<file path="config.mk">
export PLATFORM = asap7
export DESIGN_NAME = comp_seq
export DESIGN_NICKNAME = d
export VERILOG_FILES = /design/src/rtl/comp_seq.sv
export SDC_FILE = /design/constraint.sdc
export NUM_CORES = 1
export LEC_CHECK = 0
export BUFFER_PORTS_ARGS = -buffer_cell BUFx2_ASAP7_75t_R
export CAP_MARGIN = 20
export CORE_MARGIN = 0.5
export CORE_UTILIZATION = 55
export CORNER = WC
export CTS_CLUSTER_SIZE = 25
export DETAILED_ROUTE_END_ITERATION = 8
export GPL_TIMING_DRIVEN = 0
export PLACE_DENSITY = 0.8
export RECOVER_POWER = 50
export SYNTH_ARGS = -nofsm -noshare
export SYNTH_HDL_FRONTEND = slang
export SYNTH_SLANG_ARGS = --single-unit
</file>
<file path="constraint.sdc">
# times in ps, capacitances in fF
create_clock -name clk -period 584 [get_ports clk]
set_clock_uncertainty 10 [all_clocks]
set_input_delay 29.2 -clock clk [delete_from_list [all_inputs] [get_ports clk]]
set_output_delay 29.2 -clock clk [all_outputs]
set_load 10 [all_outputs]
</file>
<file path="src/rtl/comp_seq.sv">
// Sequential magnitude comparator: walks WIDTH-bit operands DIGIT bits per clock,
// MSB digit first, stopping at the first differing digit. Result is {outf1,outf2,outf3} = {A>B, A==B, A<B}.
module comp_seq #(
  parameter int WIDTH = 8,
  parameter int DIGIT = 2
) (
  input  logic             clk,
  input  logic             rst,
  input  logic             start,
  input  logic             signed_mode,
  input  logic [WIDTH-1:0] ina,
  input  logic [WIDTH-1:0] inb,
  output logic             busy,
  output logic             done,
  output logic             outf1,
  output logic             outf2,
  output logic             outf3
);

  localparam int N     = WIDTH / DIGIT;
  localparam int IDX_W = (N > 1) ? $clog2(N) : 1;

  if ((WIDTH < 1) || (DIGIT < 1) || (DIGIT > WIDTH) || ((WIDTH % DIGIT) != 0)) begin : g_param_check
    $error("comp_seq: illegal WIDTH/DIGIT combination");
  end

  typedef enum logic {
    IDLE    = 1'b0,
    COMPARE = 1'b1
  } state_t;

  state_t           state;
  state_t           state_n;
  logic [WIDTH-1:0] a_q;
  logic [WIDTH-1:0] b_q;
  logic [WIDTH-1:0] flip;
  logic [IDX_W-1:0] idx;
  logic [DIGIT-1:0] dig_a;
  logic [DIGIT-1:0] dig_b;
  logic [2:0]       res_n;
  logic             done_n;
  logic             load;
  logic             advance;

  assign busy  = (state == COMPARE);
  assign dig_a = a_q[WIDTH-1 -: DIGIT];
  assign dig_b = b_q[WIDTH-1 -: DIGIT];

  // Biasing the sign bit maps two's-complement order onto unsigned order.
  always_comb begin
    flip            = '0;
    flip[WIDTH-1]   = signed_mode;
  end

  always_comb begin
    state_n = state;
    done_n  = 1'b0;
    res_n   = {outf1, outf2, outf3};
    load    = 1'b0;
    advance = 1'b0;
    case (state)
      IDLE: begin
        if (start) begin
          load    = 1'b1;
          state_n = COMPARE;
        end
      end
      COMPARE: begin
        if (dig_a != dig_b) begin
          res_n   = (dig_a > dig_b) ? 3'b100 : 3'b001;
          done_n  = 1'b1;
          state_n = IDLE;
        end else if (idx == IDX_W'(N - 1)) begin
          res_n   = 3'b010;
          done_n  = 1'b1;
          state_n = IDLE;
        end else begin
          advance = 1'b1;
        end
      end
      default: state_n = IDLE;
    endcase
  end

  always_ff @(posedge clk) begin
    if (rst) begin
      state                 <= IDLE;
      done                  <= 1'b0;
      {outf1, outf2, outf3} <= 3'b000;
      a_q                   <= '0;
      b_q                   <= '0;
      idx                   <= '0;
    end else begin
      state                 <= state_n;
      done                  <= done_n;
      {outf1, outf2, outf3} <= res_n;
      if (load) begin
        a_q <= ina ^ flip;
        b_q <= inb ^ flip;
        idx <= '0;
      end else if (advance) begin
        a_q <= a_q << DIGIT;
        b_q <= b_q << DIGIT;
        idx <= idx + 1'b1;
      end
    end
  end

endmodule

</file>
==> results of run 1 <==
## metal layers
layer | track usage | vias up
M1 | - | 575
M2 | 0.201 | 736
M3 | 0.209 | 90
M4 | 0.0360 | 18
M5 | 0.0280 | 0
M6 | 0 | 0
M7 | 0 | -
## cell families after synthesis
logic type / Yosys count
xor+xnor: 6
compound gates: 36
simple gates: 40
buf+inv: 37
flops: 23
fa+ha+maj: 2
## Yosys cell counts, types with 2 or more instances
master | n | area [um2]
AND2x2 | 12 | 1.05
AND3x1 | 13 | 1.14
AND4x1 | 2 | 0.204
AO21x1 | 2 | 0.175
AO32x1 | 12 | 1.40
BUFx2 | 10 | 0.729
BUFx6f | 2 | 0.292
DFFHQNx1 | 23 | 6.71
INVx1 | 23 | 1.01
MAJx2 | 2 | 0.262
NAND2x1 | 3 | 0.262
NOR2x1 | 3 | 0.262
OA211x2 | 7 | 0.816
OA21x2 | 13 | 1.33
OR5x1 | 5 | 0.583
XNOR2x2 | 2 | 0.321
XOR2x2 | 4 | 0.642
## power breakdown
group          switching [mW]  total, mW  internal, mW
sequential            0.00171     0.0427        0.0409
combinational          0.0137     0.0286        0.0147
clock                  0.0121     0.0297        0.0176
## sequential cells by signal, summed over array words and instances (netlist names)
name   cells
busy       1
outf3      1
b_q        8
idx        2
a_q        8
outf1      1
done       1
outf2      1
## cells in the final DEF, fill, tap and decap left out
cell type | Yosys | final
OR5x1 | 5 | 5
XOR2x2 | 4 | 4
AO32x1 | 12 | 12
AO31x2 | 1 | 1
OR4x1 | 1 | 1
AO21x1 | 2 | 2
AND4x1 | 2 | 2
BUFx24 | 0 | 1
INVx1 | 23 | 24
BUFx6f | 2 | 1
OR2x2 | 1 | 1
OA211x2 | 7 | 7
AND2x2 | 12 | 12
NOR2x1 | 3 | 3
NAND2x1 | 3 | 3
AND3x1 | 13 | 13
AOI211x1 | 1 | 1
OA21x2 | 13 | 13
DFFHQNx1 | 23 | 23
MAJx2 | 2 | 2
XNOR2x2 | 2 | 2
BUFx2 | 10 | 48
BUFx3 | 1 | 1
## cell type report
type / count / area (um2) / share of cell area
Buffer: 13 / 1.04 / 0.0468
Clock buffer: 4 / 0.656 / 0.0296
Inverter: 24 / 1.05 / 0.0474
Multi-Input combinational cell: 84 / 9.04 / 0.408
Sequential cell: 23 / 6.71 / 0.303
Tap cell: 40 / 1.17 / 0.0527
Timing Repair Buffer: 34 / 2.48 / 0.112
## per-stage QoR
| stage | hold WS (ps) | cell area (um2) |
|---|---|---|
| floorplan | 12.2 | 17.9 |
| global placement | 48.5 | 20.8 |
| CTS | 4.11 | 22.2 |
| finish | 4.74 | 22.1 |
| global route | 0.162 | 22.1 |
| detailed placement | 49.0 | 20.8 |
## critical path, stage by stage, from the launching register on
cell	delay [ps]
DFFHQNx1	86
BUFx2	51
INVx1	41
AND4x1	69
BUFx3	47
AO32x1	43
OA21x2	33
## what timing repair did
| action | in CTS | in global routing |
|---|---|---|
| hold buffers | 10 | 0 |
| setup buffers | 0 | 0 |
| hold endpoints to repair | 10 | 0 |
## how the worst min path moves through the flow
stage | from | endpoint | slack [ps] | cells after the start
after CTS | ina[4] | a_q[4] | 4 | 3
after floorplan | rst | a_q[7] | 12 | 1
after detailed placement | rst | a_q[7] | 49 | 2
final | ina[4] | a_q[4] | 5 | 3
after global placement | rst | a_q[7] | 49 | 2
after global routing | ina[4] | a_q[4] | 0.2 | 3
==> key figures, run 1 <==
Route
  • Initial DRC Count: 33
  • 1st-pass router iterations: 2
  • Routed len/inst: between 1 and 1.5 um
  • Post-route ant nets: 0
  • Residual DRC: 0
  • Uppermost layer routed: M5
  • M3 routed WL: around 170 um
  • WL M2: approximately 110 um
  • DRT Wirelength: 317 um
  • Vias: 1419
  • Routed vias/inst: 6.39
  • M4 wire length: a little under 30 um

Worst setup path
  • Critical-path maximum fanout: 10
  • Required time worst endpoint: 632 ps
  • Reg-to-reg slack, setup: 186 ps
  • Reg2Reg Launch Point: busy
  • Critical Path Start: busy
  • WP data arrival: about 450 ps
  • Crit Path Class: register to register
  • Crit start category: register
  • Worst r2r path cells: 6
  • FF-to-FF End: b_q[4]
  • Crit. End Element: register
  • Critical Path End: b_q[4]

Place
  • Pre-CTS setup slack: 199 ps
  • Detailed Place HPWL: ~230 um
  • I/O Buffers: 24
  • RD Place Congestion: around 0.49
  • Dpl cells: between 200 and 250

Power
  • Pwr per Cell Area: 4560 nW/um2
  • Total Power: 0.101 mW
  • Max IR drop VDD: ~0.004 V
  • Reported leakage power: between 200 and 300 nW

Timing
  • Setup violations, final: 0
  • Period utilization: 0.681
  • Final hold violations: 0
  • Slew margin rel.: 0.733
  • Worst setup margin: approximately 190 ps
  • Setup TNS: 0 ps
  • RSZ-0062 raised after global routing: false
  • Achievable Freq: 2510 MHz
  • Transition time of the tightest slew-check pin: ~85 ps
  • Tmin final: 398 ps
  • Max-slew violation count: 0

Global route
  • Overall routing resource usage: 0.0972
  • Pin count of the biggest net entering global routing: 15
  • Vias in the first global route: about 1300
  • Global-route wire length before repair: 538 um
  • Gr ovfl total: 0

Floorplanning
  • Initial Util: 0.591
  • Die footprint: between 40 and 50 um2
  • Ports: 25
  • Core box area: 30.3 um2
  • Vert. Die Dim: 6.71 um
  • Std cell rows: 20
  • Die Width: 6.71 um

Cells and area
  • Synth-to-layout area growth: 23.5%
  • Fill cells: 160
  • # diodes: 0
  • Finished Layout Cells: ~220
  • Share of cells above drive strength 1: 0.511
  • Layout net count: approximately 200
  • Fin util: 0.730

Synthesis
  • XOR/XNOR share of the synthesized area: 0.0537
  • Ys async rst share: 0
  • Post-Syn Area: 17.9 um2
  • Unique masters post-synth: 23
  • Synth Net Count: 164
  • Post-synthesis adder-cell area fraction: 0.0146
  • Register area share after synthesis: 0.374
  • Ys Warns: 1
  • Syn avg cell area: 0.124 um2
  • Simple-gate share of the synthesized area: 0.206
  • Post-synthesis compound-gate area fraction: 0.230
  • #FFs+latches synth: 23
  • Main combinational cell family by area after synthesis: compound AO/OA/AOI/OAI gates
  • Main flop type after synthesis: DFFHQNx1
  • Cells after synthesis: 144

Clocking
  • H-tree Lvls: 1
  • Cts bufs inserted: 3
  • Latest clock arrival within the worst-skew pair: 76 ps
  • Clk buf depth: 2
  • CTS resizes: 0
  • CTS tree: built
  • CTS Root Cell: BUFx2
  • Clock transition at the registers of the reported paths: 68 ps
  • Sink Count: 23

Flow run
  • Max-cap violations: 0

Min path
  • Hold Path Class: input pin to register

Run status
  • Status: completed
No activity file was read; power rests on OpenSTA's default activity.
==> inputs of run 2 (changes only) <==
ABC_AREA = 1   (was default)
PLACE_DENSITY = 0.79   (was 0.8)
clock period = 380 ps   (was 584 ps; I/O delays follow)
==> run 2 against run 1 <==
Cell area grew 9.2%. Combinational power grew 65%. Synthesized cell count grew 15%. Clock power grew 10%. Clock-buffer cell count is the same. Critical path type unchanged. Highest routed layer unchanged.
==> key figures, run 2 <==
Run status
  • Status: completed

Worst setup path
  • Cell breakdown of the critical path: BUFx2, AND2x4, INVx2, OAI21x1, BUFx4f, NAND2x1, AOI21x1
  • Crit. End Element: register
  • WP data arrival: approximately 410 ps
  • Crit start category: register
  • Crit-path slowest cell: DFFHQNx1
  • Slowest stage delay, CP: 85 ps
  • Critical-path maximum fanout: 10
  • Required time worst endpoint: 423 ps
  • Crit Path Class: register to register

Clocking
  • CTS Root Cell: BUFx2
  • Cts bufs inserted: 3
  • H-tree Lvls: 1
  • Sink Count: 23
  • CTS tree: built
  • Latest clock arrival within the worst-skew pair: 74 ps
  • Clk buf depth: 2
  • Clock transition at the registers of the reported paths: 62 ps

Place
  • Detailed Place HPWL: 238 um
  • RD Place Congestion: 0.484
  • I/O Buffers: 23
  • Pre-CTS setup slack: -17.1 ps

Synthesis
  • Synth top area share: 0.345
  • Post-synthesis adder-cell area fraction: 0.00674
  • Synth Net Count: 185
  • Post-synth top cells: 35 x NAND2x1, 25 x INVx1, 23 x DFFHQNx1
  • Unique masters post-synth: 23
  • Main flop type after synthesis: DFFHQNx1
  • Most frequent cell after synthesis: NAND2x1
  • XOR/XNOR share of the synthesized area: 0.0509
  • Ys async rst share: 0
  • Simple-gate share of the synthesized area: 0.284
  • Syn avg cell area: 0.118 um2
  • Register area share after synthesis: 0.345
  • #FFs+latches synth: 23
  • Cells after synthesis: 165
  • Post-Syn Area: roughly 20 um2
  • Cell type with the highest aggregate area in the netlist: DFFHQNx1
  • Main combinational cell family by area after synthesis: simple AND/OR/NAND/NOR gates
  • Post-synthesis compound-gate area fraction: 0.216
  • Top cells by area, synth: DFFHQNx1 34%, NAND2x1 16%, AOI21x1 11%, AO21x1 7.2%, INVx1 5.6%
  • Ys Warns: 1

Timing
  • Achievable Freq: 2730 MHz
  • Slew margin rel.: 0.699
  • RSZ-0062 raised after global routing: false
  • Setup violations, final: 0
  • Final hold violations: 0
  • Tmin final: approximately 370 ps
  • Max-slew violation count: 0
  • Period utilization: 0.962
  • Setup TNS: 0 ps
  • Transition time of the tightest slew-check pin: 96.3 ps
  • Worst setup margin: between 10 and 15 ps

Cells and area
  • Most frequent cells in the layout: 49 x BUFx2, 35 x NAND2x1, 25 x INVx1, 23 x DFFHQNx1, 19 x AOI21x1
  • Layout net count: 230
  • # diodes: 0
  • Share of cells above drive strength 1: 0.311
  • Most common cell after layout, fill and taps aside: BUFx2
  • Synth-to-layout area growth: 24.1%
  • Top flop regs: a_q (8), b_q (8), idx (2)

Floorplanning
  • Ports: 25
  • Vert. Die Dim: 6.95 um
  • Core box area: 33.4 um2
  • Die Width: 6.95 um
  • Std cell rows: 21
  • Die footprint: 48.3 um2
  • Initial Util: 0.583

Route
  • Post-route ant nets: 0
  • 1st-pass router iterations: 2
  • DRT Wirelength: 319 um
  • Routed vias/inst: about 5.5
  • Residual DRC: 0
  • Routed len/inst: 1.27 um
  • Initial DRC Count: 19
  • Vias: 1388

Global route
  • Gr ovfl total: 0
  • Vias in the first global route: 1456
  • Overall routing resource usage: 0.0899
  • Global-route wire length before repair: 566 um
  • Pin count of the biggest net entering global routing: 14

Flow run
  • Max-cap violations: 0

Power
  • Max IR drop VDD: approximately 0.0043 V
  • Reported leakage power: 277 nW
  • Pwr per Cell Area: 5960 nW/um2

Min path
  • Hold Path Class: input pin to register
[run 2: changes by cell type in the layout (fill, tap and decap cells not counted), sizes merged, moves of 9 or more]
cell	before	now
AO21	2	16
OA21	13	2
AOI21	0	19
AND2	12	3
NAND2	3	35
AO32	12	0
[run 2: logic make-up after synthesis]
| family | count (synthesis) |
|---|---|
| AO/OA/AOI/OAI | 40 |
| XOR/XNOR | 6 |
| flip-flops | 23 |
| AND/OR/NAND/NOR | 60 |
| adder cells (fa/ha/maj) | 1 |
| buffers and inverters | 35 |
[run 2: critical path, delay by kind of cell, from the launching register on]
kind | cells | cell delay [ps]
buffers and inverters | 3 | 131
flip-flops | 1 | 85
AND/OR/NAND/NOR | 2 | 68
AO/OA/AOI/OAI | 2 | 48
[run 2: power breakdown]
part	leakage, nW	total [mW]	switching [mW]	internal (mW)
clock network	7.07	0.0327	0.0177	0.0151
logic	210	0.0473	0.0273	0.0198
registers	60.4	0.0640	0.00214	0.0618
[run 2: path summary, 6_finish.rpt]
path | start | endpoint | slack, ps | depth (start not counted)
min | rst | busy | 6 | 5
max reg2reg | busy | a_q[6] | 14 | 7
min reg2reg | outf2 | outf2 | 86 | 2
max | busy | a_q[6] | 14 | 7
[run 2: repair_timing]
action / in CTS / in global routing
gates resized for setup: 0 / 1
setup endpoints to repair: 12 / 8
setup buffers: 6 / 0
endpoints found under the hold margin: 7 / 0
hold buffers: 11 / 0
pin swaps: 1 / 0
[run 2: cell type report]
cell class,instances,area (um2)
Fill cell,191,9.21
Multi-Input combinational cell,107,11.0
Inverter,27,1.21
Buffer,8,0.700
Tap cell,42,1.22
Timing Repair Buffer,40,2.92
Sequential cell,23,6.71
Clock buffer,4,0.423
[run 2: layer usage]
| metal | share of wire | GRT usage | vias to the layer above | wire length, um |
|---|---|---|---|---|
| M7 | 0 | 0 | - | 0 |
| M6 | 0 | 0 | 0 | 0 |
| M5 | 0.034 | 0.0315 | 0 | 11 |
| M4 | 0.047 | 0.0172 | 17 | 15 |
| M3 | 0.55 | 0.206 | 53 | 177 |
| M2 | 0.36 | 0.182 | 717 | 115 |
| M1 | - | - | 601 | - |
[run 2: through the flow]
step	util	instance area (um2)	total power, mW	instances	hold WS (ps)
2_1_floorplan	-	19.5	0.103	165	24.0
3_3_place_gp	0.670	22.4	0.109	230	51.9
3_5_place_dp	0.670	22.4	0.110	230	52.7
4_1_cts	0.720	24.0	0.143	251	7.06
5_1_grt	0.724	24.2	0.148	251	7.42
6_report	0.724	24.2	0.144	251	5.87
==> inputs of run 3 (changes only) <==
HOLD_SLACK_MARGIN = 15.0   (was default)
==> run 3 against run 2 <==
Fmax is 0.11% lower. Power is 1.4% higher. Clock power hardly changed. Critical path depth is 1 lower. Non-clock buffer count is 12 higher. Worst hold slack better by 8.3 ps. Setup slack worse by 0.40 ps. Cell area is 3.6% higher. Clock-buffer cell count stayed put. Global-route usage is 0.49 points higher. Wire length is 6.0% higher. Largest cell class unchanged.
==> key figures, run 3 (synthesis gave the netlist of run 2 again) <==
Run status
  • Status: completed

Route
  • Residual DRC: 0
  • DRT Wirelength: 338 um
  • Post-route ant nets: 0
  • Initial DRC Count: 24
  • Routed len/inst: approximately 1.3 um
  • 1st-pass router iterations: 2
  • Routed vias/inst: 5.51
  • Vias: 1450

Cells and area
  • Fill cells: 188
  • Synth-to-layout area growth: 28.6%
  • Multi-input gate area: 11.0 um2
  • Top flop regs: a_q (8), b_q (8), idx (2)
  • Most common cell after layout, fill and taps aside: BUFx2
  • Layout net count: 242
  • Fin util: 0.750
  • Reg area: 6.71 um2
  • # diodes: 0
  • Share of cells above drive strength 1: 0.348
  • Most frequent cells in the layout: 61 x BUFx2, 35 x NAND2x1, 25 x INVx1, 23 x DFFHQNx1, 19 x AOI21x1

Timing
  • Tmin final: approximately 370 ps
  • Max-slew violation count: 0
  • Setup violations, final: 0
  • Achievable Freq: between 2000 and 3000 MHz
  • Final hold violations: 0
  • Transition time of the tightest slew-check pin: around 96 ps
  • Slew margin rel.: 0.700
  • RSZ-0062 raised after global routing: false
  • Setup TNS: 0 ps
  • Worst setup margin: 13.9 ps
  • Period utilization: 0.964

Clocking
  • CTS Root Cell: BUFx2
  • Cts bufs inserted: 3
  • Clock transition at the registers of the reported paths: 65 ps
  • Latest clock arrival within the worst-skew pair: 74 ps
  • Clk buf depth: 2
  • CTS tree: built
  • H-tree Lvls: 1
  • Sink Count: 23

Floorplanning
  • Die footprint: 48.3 um2
  • Core box area: ~33 um2
  • Std cell rows: 21
  • Ports: 25
  • Initial Util: 0.583
  • Die Width: 6.95 um
  • Vert. Die Dim: 6.95 um

Place
  • Detailed Place HPWL: 238 um
  • I/O Buffers: 23
  • Pre-CTS setup slack: -17.1 ps
  • RD Place Congestion: about 0.48

Power
  • Max IR drop VDD: 0.00437 V
  • Pwr per Cell Area: approximately 5800 nW/um2
  • Total Power: approximately 0.15 mW
  • Reported leakage power: 290 nW

Worst setup path
  • Reg2Reg Launch Point: a_q[6]
  • Critical Path Start: a_q[6]
  • Crit Path Class: register to register
  • WP data arrival: just over 400 ps
  • Crit start category: register
  • Critical-path maximum fanout: 10
  • Required time worst endpoint: 429 ps
  • Crit. End Element: register

Global route
  • Overall routing resource usage: 0.0948
  • Gr ovfl total: 0
  • Global-route wire length before repair: 596 um
  • Pin count of the biggest net entering global routing: 14
  • Vias in the first global route: 1511

Min path
  • Hold Path Class: input pin to register
  • Min-delay src: inb[1]

Flow run
  • Max-cap violations: 0
-- run 3: power breakdown --
part	total [mW]	switching, mW	internal (mW)
Sequential	0.0640	0.00214	0.0618
Clock	0.0329	0.0178	0.0151
Combinational	0.0492	0.0279	0.0210
Total	0.146	0.0479	0.0979
-- run 3: final timing paths --
path,endpoint,slack (ps),depth (start not counted)
hold / removal,b_q[1],14,5
setup / recovery,a_q[1],14,6
hold reg to reg,outf2,86,2
setup reg to reg,a_q[1],14,6
-- run 3: what timing repair did --
item,CTS,global route
hold buffers,23,0
resized for setup,0,1
gates cloned,0,0
setup buffers,6,0
pin swaps,1,0
endpoints found under the setup margin,12,8
hold endpoints to repair,18,0
-- run 3: stage by stage --
| stage | cell area, um2 | instances | hold WS (ps) |
|---|---|---|---|
| floorplan | 19.5 | 165 | 24.0 |
| global placement | 22.4 | 230 | 51.9 |
| detailed placement | 22.4 | 230 | 52.7 |
| CTS | 24.9 | 263 | 15.0 |
| global route | 25.0 | 263 | 15.7 |
| finish | 25.0 | 263 | 14.1 |
-- run 3: cell type report --
class / instances / area share
tap: 42 / 0.0489
timing repair buffer: 52 / 0.151
inverter: 27 / 0.0483
clock buffer: 4 / 0.0169
buffer: 8 / 0.0280
multi-input combinational: 107 / 0.439
sequential: 23 / 0.268
-- run 3: worst max-delay path, cell delays in order (launching register included) --
cell	delay (ps)
DFFHQNx1	114
XOR2x1	46
NOR3x1	40
AOI21x1	48
BUFx6f	50
NAND2x1	20
AOI21x1	21
-- run 3: layer usage --
| layer | share of wire | GRT usage | wire length [um] | vias up |
|---|---|---|---|---|
| M1 | - | - | - | 625 |
| M2 | 0.36 | 0.191 | 123 | 751 |
| M3 | 0.55 | 0.219 | 187 | 57 |
| M4 | 0.047 | 0.0172 | 16 | 17 |
| M5 | 0.030 | 0.0315 | 10 | 0 |
| M6 | 0 | 0 | 0 | 0 |
| M7 | 0 | 0 | 0 | - |
